$ cat config.mk
export PLATFORM = ihp-sg13g2
export DESIGN_NAME = imm_ext_pipe
export DESIGN_NICKNAME = d
export VERILOG_FILES = /design/src/rtl/imm_ext_pkg.sv /design/src/rtl/imm_ext_pipe_skid_buf.sv /design/src/rtl/imm_ext_pipe.sv
export SDC_FILE = /design/constraint.sdc
export NUM_CORES = 1
export LEC_CHECK = 0
export ABC_CLOCK_PERIOD_IN_PS = 1500
export BUFFER_PORTS_ARGS = -buffer_cell sg13g2_buf_2
export CAP_MARGIN = 20
export CELL_PAD_IN_SITES_DETAIL_PLACEMENT = 1
export CELL_PAD_IN_SITES_GLOBAL_PLACEMENT = 2
export CORE_ASPECT_RATIO = 0.6
export CORE_UTILIZATION = 30
export DETAILED_ROUTE_END_ITERATION = 10
export HOLD_SLACK_MARGIN = 0.06
export PLACE_DENSITY_LB_ADDON = 0.2
export SETUP_SLACK_MARGIN = 0.4
export SLEW_MARGIN = 15
export SYNTH_ARGS = -nofsm -noshare
export SYNTH_HDL_FRONTEND = slang
export SYNTH_SLANG_ARGS = --single-unit
$ cat constraint.sdc
create_clock -name clk -period 1.5 [get_ports clk]
set_clock_uncertainty 0.05 [all_clocks]
set_input_delay 0.075 -clock clk [delete_from_list [all_inputs] [get_ports clk]]
set_output_delay 0.075 -clock clk [all_outputs]
set_load 0.005 [all_outputs]
$ cat src/rtl/imm_ext_pkg.sv
// Shared definitions for the immediate-extension unit: mode encodings,
// skid-buffer state type and a width-generic extend function.
package imm_ext_pkg;

    // Widest vector the extend function handles internally.
    localparam int unsigned EXT_MAX_W = 64;

    localparam logic [1:0] EXT_SIGN   = 2'b00;
    localparam logic [1:0] EXT_ZERO   = 2'b01;
    localparam logic [1:0] EXT_UPPER  = 2'b10;
    localparam logic [1:0] EXT_BRANCH = 2'b11;

    typedef enum logic [1:0] {
        SB_EMPTY = 2'b00,
        SB_MAIN  = 2'b01,
        SB_FULL  = 2'b10
    } skid_state_t;

    // Extends the low in_w bits of imm to out_w bits according to mode.
    // Bits at and above out_w in the result are always zero; callers
    // truncate to their own output width.
    function automatic logic [EXT_MAX_W-1:0] extend(
        input logic [EXT_MAX_W-1:0] imm,
        input int unsigned          in_w,
        input int unsigned          out_w,
        input int unsigned          br_shift,
        input logic [1:0]           mode
    );
        logic [EXT_MAX_W-1:0] low_mask;
        logic [EXT_MAX_W-1:0] out_mask;
        logic [EXT_MAX_W-1:0] zx;
        logic [EXT_MAX_W-1:0] sx;
        logic [EXT_MAX_W-1:0] res;
        low_mask = (EXT_MAX_W'(1) << in_w) - EXT_MAX_W'(1);
        out_mask = (EXT_MAX_W'(1) << out_w) - EXT_MAX_W'(1);
        zx       = imm & low_mask;
        sx       = imm[6'(in_w - 1)] ? (zx | ~low_mask) : zx;
        case (mode)
            EXT_SIGN:  res = sx;
            EXT_ZERO:  res = zx;
            EXT_UPPER: res = zx << (out_w - in_w);
            default:   res = sx << br_shift;
        endcase
        return res & out_mask;
    endfunction

endpackage

$ cat src/rtl/imm_ext_pipe_skid_buf.sv
// Generic 2-entry valid/ready skid buffer with registered in_ready.
// Ports: clk, rst_n (async active-low); in_valid/in_ready/in_data upstream;
// out_valid/out_ready/out_data downstream. out_data comes from the main
// entry; the skid entry only fills when main is held by backpressure.
module skid_buf
    import imm_ext_pkg::*;
#(
    parameter int unsigned DATA_W = 34
) (
    input  logic              clk,
    input  logic              rst_n,
    input  logic              in_valid,
    output logic              in_ready,
    input  logic [DATA_W-1:0] in_data,
    output logic              out_valid,
    input  logic              out_ready,
    output logic [DATA_W-1:0] out_data
);

    skid_state_t       state;
    skid_state_t       state_next;
    logic [DATA_W-1:0] skid_q;
    logic [DATA_W-1:0] main_next;
    logic [DATA_W-1:0] skid_next;
    logic              accept_c;
    logic              emit_c;

    assign accept_c = in_valid && in_ready;
    assign emit_c   = out_valid && out_ready;

    // State, storage and handshake flops.
    always_ff @(posedge clk or negedge rst_n) begin
        if (!rst_n) begin
            state     <= SB_EMPTY;
            out_data  <= '0;
            skid_q    <= '0;
            out_valid <= 1'b0;
            in_ready  <= 1'b0;
        end else begin
            state     <= state_next;
            out_data  <= main_next;
            skid_q    <= skid_next;
            out_valid <= (state_next != SB_EMPTY);
            in_ready  <= (state_next != SB_FULL);
        end
    end

    // Next-state and entry routing. An offer while FULL is ignored because
    // in_ready is already low in that state.
    always_comb begin
        state_next = state;
        main_next  = out_data;
        skid_next  = skid_q;
        unique case (state)
            SB_EMPTY: begin
                if (accept_c) begin
                    main_next  = in_data;
                    state_next = SB_MAIN;
                end
            end
            SB_MAIN: begin
                if (emit_c && accept_c) begin
                    main_next = in_data;
                end else if (emit_c) begin
                    state_next = SB_EMPTY;
                end else if (accept_c) begin
                    skid_next  = in_data;
                    state_next = SB_FULL;
                end
            end
            SB_FULL: begin
                if (emit_c) begin
                    main_next  = skid_q;
                    state_next = SB_MAIN;
                end
            end
            default: state_next = SB_EMPTY;
        endcase
    end

endmodule

$ cat src/rtl/imm_ext_pipe.sv
// Pipelined immediate-extension unit (sign / zero / upper / branch-offset).
// Ports: clk, rst_n (async active-low); in_valid/in_ready/in_imm/in_mode
// from decode; out_valid/out_ready/out_data/out_mode to the operand mux.
// The result is computed combinationally and only {mode, result} is stored.
module imm_ext_pipe
    import imm_ext_pkg::*;
#(
    parameter int unsigned IN_W     = 16,
    parameter int unsigned OUT_W    = 32,
    parameter int unsigned BR_SHIFT = 2
) (
    input  logic             clk,
    input  logic             rst_n,
    input  logic             in_valid,
    output logic             in_ready,
    input  logic [IN_W-1:0]  in_imm,
    input  logic [1:0]       in_mode,
    output logic             out_valid,
    input  logic             out_ready,
    output logic [OUT_W-1:0] out_data,
    output logic [1:0]       out_mode
);

    localparam int unsigned DATA_W = OUT_W + 2;

    // Reject parameter sets where the branch shift would lose bits.
    generate
        if ((IN_W == 0) || (OUT_W < IN_W + BR_SHIFT) || (OUT_W >= EXT_MAX_W)) begin : g_bad_params
            $error("imm_ext_pipe: need 0 < IN_W and IN_W + BR_SHIFT <= OUT_W < %0d", EXT_MAX_W);
        end
    endgenerate

    logic [OUT_W-1:0]  ext_c;
    logic [DATA_W-1:0] buf_in_c;
    logic [DATA_W-1:0] buf_out;

    assign ext_c    = OUT_W'(extend(EXT_MAX_W'(in_imm), IN_W, OUT_W, BR_SHIFT, in_mode));
    assign buf_in_c = {in_mode, ext_c};

    skid_buf #(
        .DATA_W (DATA_W)
    ) u_skid_buf (
        .clk       (clk),
        .rst_n     (rst_n),
        .in_valid  (in_valid),
        .in_ready  (in_ready),
        .in_data   (buf_in_c),
        .out_valid (out_valid),
        .out_ready (out_ready),
        .out_data  (buf_out)
    );

    assign out_data = buf_out[OUT_W-1:0];
    assign out_mode = buf_out[DATA_W-1 -: 2];

endmodule

======== Word-level counts from Yosys, hierarchy flattened ========
Cells that the tools add are included.
word-level totals
  bits in registers ....................... 72
  input port bits ......................... 22
  output and inout port bits .............. 36
  word-level logic and storage cells ...... 36
cells by class
  equal/unequal tests ..................... 8
  mux-type cells .......................... 12
  bitwise logic cells ..................... 2
  reductions and logical operators ........ 9
operator list
  kind                                            count
  two-way mux 34 bit                              3
  case mux 34 bit (3 select lines)                1
  case mux 32 bit (3 select lines)                1
  two-way mux 32 bit                              1
  two-way mux 2 bit                               5
  AND reduction 4 bit                             2
  != test 2 x 1 -> 1 bit (second input constant)  3
  case mux 2 bit (3 select lines)                 1
  == test 2 x 1 -> 1 bit (second input constant)  2
  == test 2 bit (second input constant)           2
  zero test 2 bit                                 2
  logical AND 1 bit                               3
  nonzero test 3 bit                              1
  != test 2 bit (second input constant)           1
  inverter 1 bit                                  2
  nonzero test 2 bit                              1

======== Logic depth before layout (Yosys ltp) ========
Gate-level depths: netlist of run 1.
  depth after elaboration ................. 6
  mapped depth ............................ 6
  gate-level depth less buffers ........... 4

======== Cells and area by module ========
Synthesis of run 1 repeated with hierarchy kept, for this count alone.
unflattened totals
  cells, all modules ...................... 282
  area, all modules ....................... 7038.1 µm²
by module, submodules not included
  module        instances  cells each  area each (µm²)  seq. area each (µm²)
  skid_buf      1          205         5884.1           3527.2
  imm_ext_pipe  1          77          1154.0           0.0

======== Least setup slack after synthesis of run 1 ========
No wires, ideal clock.
  path kind ............................... flip-flop to flip-flop
  start point ............................. register u_skid_buf.state[1]
  end point ............................... register u_skid_buf.skid_q[21]
  setup time .............................. 0.124 ns
  arrival ................................. 0.806 ns
  required time ........................... 1.326 ns
  slack ................................... 0.520 ns
  cell stages (with the launch flop) ...... 6
  buffers on the path ..................... 1
  clock period less this slack ............ 0.980 ns
  cell sequence ........................... dfrbpq_1 -> nand3b_1 -> or3_1 -> a21oi_2 -> buf_8 -> a22oi_1
between the ends
  longest elaborated chain between the ends .. 2
RTL lines
  element                        RTL line                     RTL
  start, declared                imm_ext_pipe_skid_buf.sv:20  skid_state_t state;
  start signal, assigned         imm_ext_pipe_skid_buf.sv:40  state <= state_next;
  == test 2 x 1 -> 1 bit         imm_ext_pipe_skid_buf.sv:54  unique case (state)
  AND reduction 4 bit (no line)  --
  end signal, assigned           imm_ext_pipe_skid_buf.sv:42  skid_q <= skid_next;
  end, declared                  imm_ext_pipe_skid_buf.sv:22  logic [DATA_W-1:0] skid_q;
No other way between the ends.
A chain may end at the register's enable or synchronous reset.

======== Worst setup path after layout of run 1 ========
  start point ............................. register u_skid_buf.state[1]
  end point ............................... register u_skid_buf.skid_q[31]
The elaborated chain is that of the path after synthesis.

==> results.sh, run 1 <==
export IMPL_status="finished with violations"
export IMPL_violations="fanout limit"
export IMPL_yosys_top_cells_count="dfrbpq_1, nand2_1, mux2_1"
export IMPL_synth_area_mux_share_pct=10.0
export IMPL_rows=29
export IMPL_yosys_most_used_dff="dfrbpq_1"
export IMPL_track_usage_pct=6.06
export IMPL_drv_fanout=1
export IMPL_cts_sinks=72
export IMPL_hold_viol=0
export IMPL_crit_path_start_kind="flop"
export IMPL_dieArea_um2=32900
export IMPL_drc=0
export IMPL_p_per_area_nw_per_um2=1050
export IMPL_first_iter_violations=116
export IMPL_synth_top_area_share_pct=55.6
export IMPL_layout_drive_gt1_share_pct=24.4
export IMPL_end_kind="flop"
export IMPL_nNetsFinal=500
export IMPL_antenna_found_initial=0
export IMPL_fillCellCount=1384
export IMPL_cts_tree="built"
export IMPL_startpoint="u_skid_buf.state[1]"
export IMPL_synth_compound_area_share_pct=13.7
export IMPL_synth_nets=347
export IMPL_cp_slowest_cell="or3_2"
export IMPL_fin_cells=484
export IMPL_cp_common_cell="buf_8"
export IMPL_seqCellArea_um2=3530
export IMPL_drt_vias_per_instance=5.88
export IMPL_crit_path_cell_trace="nand3b_1, or3_2, buf_8, buf_8, buf_8, o21ai_1"
export IMPL_critical_path_buf_inv_count=3
export IMPL_syn_cell_area_um2=6350
export IMPL_reg2reg_slack_ns=0.39
export IMPL_r2r_cells=6
export IMPL_clock_latency_ns=0.30
export IMPL_cts_made_buffers=17
export IMPL_wl_per_cell_um=30.3
export IMPL_synthCells=325
export IMPL_fin_crit_ns=1.11
export IMPL_clockBufferDepth=2
export IMPL_place_inst=409
export IMPL_fmaxAchievable_mhz=903
export IMPL_fp_dieH_um=148
export IMPL_synth_top_cells_by_area="dfrbpq_1, mux2_1, a22oi_1"
export IMPL_max_slew_margin_pct=90.0
export IMPL_ys_seq_area_share_pct=55.6
export IMPL_min_from="in_mode[1]"
export IMPL_place_hpwl_um=10700
export IMPL_start_util_pct=30.9
export IMPL_rsz0062_at_grt="yes"
export IMPL_cp_num_cells=6
export IMPL_core_area_um2=20500
export IMPL_setup_viol_count_final=0
export IMPL_synth_xor_area_share_pct=0.229
export IMPL_ys_types=25
export IMPL_grt_pass1_vias=3229
export IMPL_grt_max_degree=17
export IMPL_portBuffers=57
export IMPL_fin_tns_setup_ns=0
export IMPL_crit_family="simple AND/OR/NAND/NOR gates"
export IMPL_antennaDiodeCount=0
export IMPL_critPathRequiredTime_ns=1.61
export IMPL_critPathMaxStageDelay_ns=0.24
export IMPL_drt_wl_total_um=14700
export IMPL_slew_viol_final=0
export IMPL_peakVddDrop_mv=16.5
export IMPL_synth_simple_area_share_pct=11.5
export IMPL_yosysTopAreaCell="dfrbpq_1"
export IMPL_multi_input_area_um2=2270
export IMPL_gp_congestion=0.483
export IMPL_yosysMostFrequentCell="dfrbpq_1"
export IMPL_avgSynthCellArea_um2=19.5
export IMPL_r2r_start="u_skid_buf.state[1]"
export IMPL_worstPathArrival_ns=1.22
export IMPL_drt_first_pass_iters=6
export IMPL_ant_nets=0
export IMPL_cp_endpoint="u_skid_buf.skid_q[31]"
export IMPL_grt_overflow_total=0
export IMPL_leakagePower_uw=0.776
export IMPL_ys_ff_latch=72
export IMPL_ys_warn_count=1
export IMPL_crit_fanout=4
export IMPL_path_class="flop to flop"
export IMPL_n_tap_cell=0
export IMPL_synth_comb_area_leader="compound AO/OA/AOI/OAI gates"
export IMPL_cts_root_buf="buf_8"
export IMPL_htree_levels=4
export IMPL_grt_pass1_wl_um=22100
export IMPL_tightestPinTransition_ns=0.250
export IMPL_area_growth_pct=35.7
export IMPL_die_width_um=223
export IMPL_reg2reg_to="u_skid_buf.skid_q[31]"
export IMPL_cts_clk_slew_worst_paths_ns=0.03
export IMPL_drv_cap=0
export IMPL_num_io_pins=58
export IMPL_min_period_over_period_pct=73.9
export IMPL_hp_class="primary input to flop"
export IMPL_vias=2844
[through the flow]
| stage | power [uW] | hold WS [ns] | instance area, um^2 | util (%) | setup WS (ns) |
|---|---|---|---|---|---|
| after CTS | 8850 | 0.0698 | 8290 | 40.4 | 0.356 |
| final | 9080 | 0.0887 | 8610 | 42.0 | 0.392 |
| after global placement | 6150 | 0.221 | 6830 | 33.3 | 0.212 |
| after floorplan | 5610 | 0.122 | 6350 | - | 0.520 |
| after global routing | 9540 | 0.112 | 8610 | 42.0 | 0.323 |
| after detailed placement | 6180 | 0.227 | 6830 | 33.3 | 0.162 |
[layout make-up]
type                    count  share of cell area, %
multi-input cells         210                   26.4
clock buffers              17                   8.70
repair buffers            158                   22.2
flip-flops and latches     72                   41.0
inverters                  19                   1.22
clock inverters             8                  0.506
[layout by cell type, fill, tap and decap left out, types with 2 or more instances in the layout]
| cell type | instances |
|---|---|
| mux2_1 | 35 |
| nor2b_2 | 2 |
| a22oi_1 | 31 |
| buf_1 | 47 |
| buf_8 | 13 |
| buf_2 | 68 |
| nand2_1 | 43 |
| o21ai_1 | 26 |
| nor2_1 | 15 |
| dfrbpq_1 | 71 |
| dlygate4sd3_1 | 22 |
| buf_16 | 22 |
| and2_1 | 3 |
| inv_1 | 26 |
| a21oi_1 | 28 |
| nor2_2 | 2 |
| buf_4 | 3 |
| nand3_1 | 2 |
| and3_1 | 12 |
| nand3b_1 | 2 |
| a21oi_2 | 3 |
[cell families (layout without fill, tap and decap cells)]
kind of cell / Yosys count / in the layout
XOR/XNOR: 1 / 1
AND/OR/NAND/NOR: 86 / 86
flip-flops: 72 / 72
buffers and inverters: 43 / 202
AO/OA/AOI/OAI: 88 / 88
multiplexers: 35 / 35
[repair_timing]
| item | CTS | global route |
|---|---|---|
| gates resized for setup | 32 | 20 |
| setup buffers | 11 | 17 |
| hold buffers | 22 | 0 |
| setup endpoints to repair | 60 | 65 |
| endpoints found under the hold margin | 36 | 0 |
| pin swaps | 11 | 10 |
[report_power, final]
| part | total [uW] | internal, uW | switching [uW] |
|---|---|---|---|
| registers | 4110 | 3860 | 256 |
| clock network | 2300 | 1610 | 686 |
| logic | 2670 | 1580 | 1080 |
[worst min-delay path by stage]
| stage | end | cells past startpoint |
|---|---|---|
| after floorplan | u_skid_buf.in_ready | 0 |
| after global placement | u_skid_buf.skid_q[0] | 2 |
| after detailed placement | u_skid_buf.skid_q[9] | 2 |
| after CTS | u_skid_buf.skid_q[31] | 3 |
| after global routing | u_skid_buf.state[0] | 5 |
| final | u_skid_buf.skid_q[31] | 3 |
[per-layer routing]
metal	track usage (%)	vias to the layer above	share of wire [%]	wire length, um
Metal5	0	-	0	0
Metal4	0	0	0.21	31
Metal3	11.0	11	50	7280
Metal2	13.5	1332	50	7330
Metal1	-	1501	-	-
[registers in the layout (all words and copies together), names as in the netlist]
| register | count |
|---|---|
| u_skid_buf.skid_q | 34 |
| u_skid_buf.state | 2 |
| u_skid_buf.out_data | 34 |
| u_skid_buf.in_ready | 1 |
| u_skid_buf.out_valid | 1 |
[worst min-delay path: stages]
cell and delay (ns):
buf_2 0.10, o21ai_1 0.14, o21ai_1 0.08
(Power assumes the default switching activity.)
==> run 2, diff against run 1 <==
- ABC_CLOCK_PERIOD_IN_PS: 1500 -> 1000
- clock period: 1.5 -> 1 ns (I/O delays scaled with it)
==> results.sh, run 2 (same netlist as run 1, synthesis figures left out) <==
export IMPL_status="finished with violations"
export IMPL_violations="hold timing, fanout limit, setup timing"
export IMPL_clockBufferDepth=2
export IMPL_reg2reg_slack_ns=-0.13
export IMPL_p_per_area_nw_per_um2=1600
export IMPL_n_tap_cell=0
export IMPL_fmaxAchievable_mhz=882
export IMPL_cp_slowest_cell="dfrbpq_2"
export IMPL_cts_root_buf="buf_8"
export IMPL_critical_path_buf_inv_count=2
export IMPL_rows=29
export IMPL_num_io_pins=58
export IMPL_drt_vias_per_instance=5.56
export IMPL_min_period_over_period_pct=113
export IMPL_drt_first_pass_iters=4
export IMPL_fin_crit_ns=1.13
export IMPL_cts_clk_slew_worst_paths_ns=0.03
export IMPL_rsz0062_at_grt="yes"
export IMPL_path_class="flop to flop"
export IMPL_grt_pass1_wl_um=22700
export IMPL_drt_wl_total_um=14800
export IMPL_holdWs_ns=-0.0748
export IMPL_finish_utilization_pct=42.9
export IMPL_grt_overflow_total=0
export IMPL_peakVddDrop_mv=17.8
export IMPL_cts_tree="built"
export IMPL_final_cell_mix="buf_1, buf_2, dfrbpq_1"
export IMPL_crit_path_start_kind="flop"
export IMPL_crit_fanout=8
export IMPL_dp_slack_ns=-0.110
export IMPL_slew_viol_final=0
export IMPL_ant_nets=0
export IMPL_nNetsFinal=533
export IMPL_hold_viol=16
export IMPL_cts_made_buffers=17
export IMPL_critPathRequiredTime_ns=1.12
export IMPL_grt_max_degree=17
export IMPL_wl_per_cell_um=28.5
export IMPL_end_kind="flop"
export IMPL_layout_setup_ws_ns=-0.134
export IMPL_area_growth_pct=38.7
export IMPL_drc=0
export IMPL_drv_fanout=1
export IMPL_tightestPinTransition_ns=0.218
export IMPL_antenna_found_initial=0
export IMPL_setup_viol_count_final=71
export IMPL_antennaDiodeCount=0
export IMPL_htree_levels=4
export IMPL_hp_class="primary input to flop"
export IMPL_fp_dieH_um=148
export IMPL_cts_sinks=72
export IMPL_final_common_cell="buf_1"
export IMPL_layout_drive_gt1_share_pct=28.6
export IMPL_place_hpwl_um=11400
export IMPL_gp_congestion=0.463
export IMPL_dieArea_um2=32900
export IMPL_crit_path_cell_trace="nand3b_1, buf_1, or3_1, a21oi_2, buf_8, a22oi_1"
export IMPL_crit_family="simple AND/OR/NAND/NOR gates"
export IMPL_critPathMaxStageDelay_ns=0.19
export IMPL_vias=2873
export IMPL_grt_pass1_vias=3325
export IMPL_reg_largest_list="u_skid_buf.out_data (34), u_skid_buf.skid_q (34), u_skid_buf.state (2)"
export IMPL_cts_hold_buf=1
export IMPL_leakagePower_uw=0.763
export IMPL_die_width_um=223
export IMPL_worstPathArrival_ns=1.25
export IMPL_start_util_pct=30.9
export IMPL_drv_cap=0
export IMPL_core_area_um2=20500
export IMPL_clock_latency_ns=0.29
export IMPL_portBuffers=57
export IMPL_max_slew_margin_pct=91.3
export IMPL_track_usage_pct=6.28
export IMPL_first_iter_violations=84
## run 2: cell types whose count changed in the layout (fill, tap and decap cells not counted), moves of 3 or more
cell           change
buf_1             +36
dlygate4sd3_1     -21
dfrbpq_1          -14
dfrbpq_2          +14
buf_8             +11
buf_4              +6
buf_2              +4
buf_16             -3
## run 2: final cells by class
type	count	area (um^2)
Sequential cell	72	3550
Clock inverter	8	43.5
Fill cell	1379	11700
Timing Repair Buffer	191	2080
Multi-Input combinational cell	210	2270
Inverter	19	105
Clock buffer	17	749
## run 2: through the flow
| step | TNS, ns | hold WS (ns) | instance area, um^2 | total power, uW | std cells |
|---|---|---|---|---|---|
| after floorplan | 0 | 0.0970 | 6380 | 8450 | 325 |
| after global placement | -2.29 | 0.212 | 7330 | 9700 | 436 |
| after detailed placement | -5.01 | 0.231 | 7330 | 9810 | 436 |
| after CTS | -6.70 | -0.0936 | 8550 | 13800 | 498 |
| after global routing | -12.18 | -0.0805 | 8800 | 14900 | 517 |
| final | -7.87 | -0.0748 | 8800 | 14100 | 517 |
## run 2: where the power goes
part           internal [uW]  switching, uW
Sequential              5840            363
Clock                   2410            993
Combinational           2710           1760
## run 2: routing by layer
layer	global-route usage, %	vias to the layer above	wire, um
Metal4	0	0	41
Metal2	13.8	1288	7400
Metal1	-	1572	-
Metal3	11.5	13	7310
Metal5	0	-	0
## run 2: worst min-delay path: cells and delay by family
| kind | cells | cell delay [ns] |
|---|---|---|
| compound gates | 1 | 0.05 |
| buf+inv | 1 | 0.08 |
| simple gates | 1 | 0.05 |
## run 2: final timing paths
check,from,to,depth (start not counted)
setup / recovery,u_skid_buf.state[1],u_skid_buf.skid_q[17],6
hold / removal,in_imm[7],u_skid_buf.skid_q[23],3
setup reg to reg,u_skid_buf.state[1],u_skid_buf.skid_q[17],6
hold reg to reg,u_skid_buf.skid_q[0],u_skid_buf.skid_q[0],2
max in group asynchronous,rst_n,u_skid_buf.skid_q[7],2
min in group asynchronous,rst_n,u_skid_buf.out_data[28],2
## run 2: timing repair
action                     in CTS  in global routing
hold endpoints to repair       38                 30
gates cloned                    0                  0
setup endpoints to repair     108                108
setup buffers                  36                 19
gates resized for setup        19                 22
pin swaps                       3                  4
==> run 3, diff against run 2 <==
- ABC_AREA: default -> 1
==> results.sh, run 3 <==
export IMPL_yosysTopAreaCell="dfrbpq_1"
export IMPL_drt_vias_per_instance=5.46
export IMPL_die_width_um=227
export IMPL_yosysMostFrequentCell="nand2_1"
export IMPL_place_hpwl_um=13200
export IMPL_slew_viol_final=0
export IMPL_nNetsFinal=667
export IMPL_cts_hold_buf=5
export IMPL_cts_clk_slew_worst_paths_ns=0.03
export IMPL_yosys_most_used_dff="dfrbpq_1"
export IMPL_reg_largest_list="u_skid_buf.out_data (34), u_skid_buf.skid_q (34), u_skid_buf.state (2)"
export IMPL_hp_class="primary input to flop"
export IMPL_critPathRequiredTime_ns=1.13
export IMPL_first_iter_violations=160
export IMPL_end_kind="flop"
export IMPL_layout_setup_ws_ns=-0.0180
export IMPL_min_period_over_period_pct=102
export IMPL_clock_latency_ns=0.29
export IMPL_fin_crit_ns=1.02
export IMPL_r2r_start="u_skid_buf.out_valid"
export IMPL_wl_per_cell_um=27.7
export IMPL_min_from="in_imm[0]"
export IMPL_holdWs_ns=-0.00850
export IMPL_hold_depth=4
export IMPL_leakagePower_uw=0.754
export IMPL_fin_tns_setup_ns=-0.0452
export IMPL_drt_first_pass_iters=4
export IMPL_crit_fanout=7
export IMPL_ys_ff_latch=72
export IMPL_status="finished with violations"
export IMPL_synth_compound_area_share_pct=6.45
export IMPL_r2r_cells=7
export IMPL_cts_made_buffers=17
export IMPL_fp_dieH_um=150
export IMPL_synth_area_mux_share_pct=0
export IMPL_vias=3554
export IMPL_dp_slack_ns=-0.104
export IMPL_worstPathArrival_ns=1.15
export IMPL_synth_top_cells_by_area="dfrbpq_1, nand2_1, nand3_1"
export IMPL_violations="hold timing, fanout limit, setup timing"
export IMPL_hold_end="u_skid_buf.skid_q[0]"
export IMPL_n_tap_cell=0
export IMPL_final_cell_mix="nand2_1, buf_2, buf_1"
export IMPL_grt_pass1_wl_um=27300
export IMPL_synth_nets=478
export IMPL_fmaxAchievable_mhz=982
export IMPL_drc=0
export IMPL_layout_drive_gt1_share_pct=36.9
export IMPL_ant_nets=0
export IMPL_htree_levels=4
export IMPL_avgSynthCellArea_um2=14.5
export IMPL_portBuffers=57
export IMPL_reg2reg_slack_ns=-0.02
export IMPL_ys_warn_count=1
export IMPL_track_usage_pct=7.24
export IMPL_rows=30
export IMPL_clockBufferDepth=2
export IMPL_dieArea_um2=34000
export IMPL_drt_wl_total_um=18000
export IMPL_grt_max_degree=17
export IMPL_syn_cell_area_um2=6610
export IMPL_ys_types=16
export IMPL_gp_congestion=0.481
export IMPL_area_growth_pct=54.5
export IMPL_grt_overflow_total=0
export IMPL_setup_viol_count_final=6
export IMPL_drv_fanout=1
export IMPL_finish_utilization_pct=47.2
export IMPL_cts_tree="built"
export IMPL_p_per_area_nw_per_um2=1420
export IMPL_path_class="flop to flop"
export IMPL_cts_root_buf="buf_8"
export IMPL_synth_comb_area_leader="simple AND/OR/NAND/NOR gates"
export IMPL_start_util_pct=30.5
export IMPL_synth_xor_area_share_pct=0
export IMPL_route_metal3_wl_um=8430
export IMPL_peakVddDrop_mv=25.6
export IMPL_hold_viol=1
export IMPL_grt_pass1_vias=3996
export IMPL_crit_path_start_kind="flop"
export IMPL_drv_cap=0
export IMPL_ys_seq_area_share_pct=53.4
export IMPL_synth_simple_area_share_pct=35.8
export IMPL_rsz0062_at_grt="yes"
export IMPL_cts_sinks=72
export IMPL_synth_top_area_share_pct=53.4
export IMPL_synthCells=456
export IMPL_antennaDiodeCount=0
export IMPL_antenna_found_initial=0
export IMPL_stdcell_area_um2=10200
export IMPL_wl_metal4_um=123
export IMPL_max_slew_margin_pct=91.5
export IMPL_reg2reg_to="u_skid_buf.skid_q[30]"
export IMPL_yosys_top_cells_count="nand2_1, dfrbpq_1, nand3_1"
export IMPL_placed_cell_area_um2=7890
export IMPL_num_io_pins=58
export IMPL_final_common_cell="nand2_1"
export IMPL_wl_metal2_um=9480
export IMPL_core_area_um2=21700
export IMPL_tightestPinTransition_ns=0.214
## run 3: cells by family (layout without fill, tap and decap cells)
group,count (synthesis),count (layout)
and+or+nand+nor,297,297
DFF,72,72
AOI/OAI and AO/OA,47,47
buffers and inverters,40,235
## run 3: per-layer routing
metal   vias to the layer above  GRT usage (%)  part of all wire, %
Metal1                     1912              -                    -
Metal4                        0              0                 0.68
Metal2                     1616           17.1                   53
Metal5                        -              0                    0
Metal3                       26           12.4                   47
## run 3: cell type report
| cell class | instances | area (um^2) |
|---|---|---|
| timing repair buffer | 198 | 2660 |
| clock inverter | 8 | 43.5 |
| multi-input combinational | 344 | 3120 |
| clock buffer | 17 | 749 |
| inverter | 12 | 87.1 |
| fill | 1467 | 11400 |
| sequential | 72 | 3550 |
## run 3: repair_timing
action                                 4_1_cts  5_1_grt
setup endpoints to repair                  108      114
gates resized for setup                     81       81
endpoints found under the hold margin       50       25
pin swaps                                    7       13
setup buffers                               33       18
gates cloned                                 0        0
## run 3: where the power goes
part	internal (uW)	switching [uW]
combinational	2730	2070
sequential	5800	474
clock	2410	1050
## run 3: how the worst max path moves through the flow
stage,startpoint,slack (ns),to,depth (start not counted)
6_report,u_skid_buf.out_valid,-0.02,u_skid_buf.skid_q[30],7
5_1_grt,u_skid_buf.out_valid,-0.10,u_skid_buf.out_data[16],8
4_1_cts,u_skid_buf.state[1],-0.06,u_skid_buf.out_data[15],9
3_5_place_dp,u_skid_buf.state[1],-0.10,u_skid_buf.out_data[29],8
3_3_place_gp,u_skid_buf.state[1],-0.07,u_skid_buf.out_data[21],7
2_1_floorplan,u_skid_buf.state[1],0.05,u_skid_buf.out_data[23],9
## run 3: metrics by stage
| step | cells | power (uW) | hold slack [ns] |
|---|---|---|---|
| 6_report | 651 | 14500 | -0.00850 |
| 5_1_grt | 651 | 15300 | -0.00466 |
| 4_1_cts | 633 | 13800 | -0.0454 |
| 3_5_place_dp | 570 | 9420 | 0.232 |
| 3_3_place_gp | 570 | 9340 | 0.230 |
| 2_1_floorplan | 456 | 7810 | 0.0970 |
## run 3: critical path, cell delays in order, from the launching register on
cell	delay, ns
dfrbpq_2	0.18
nand2_2	0.06
nand2_2	0.07
nor2_2	0.09
buf_8	0.13
buf_16	0.09
nand3_1	0.12
nor2b_1	0.10
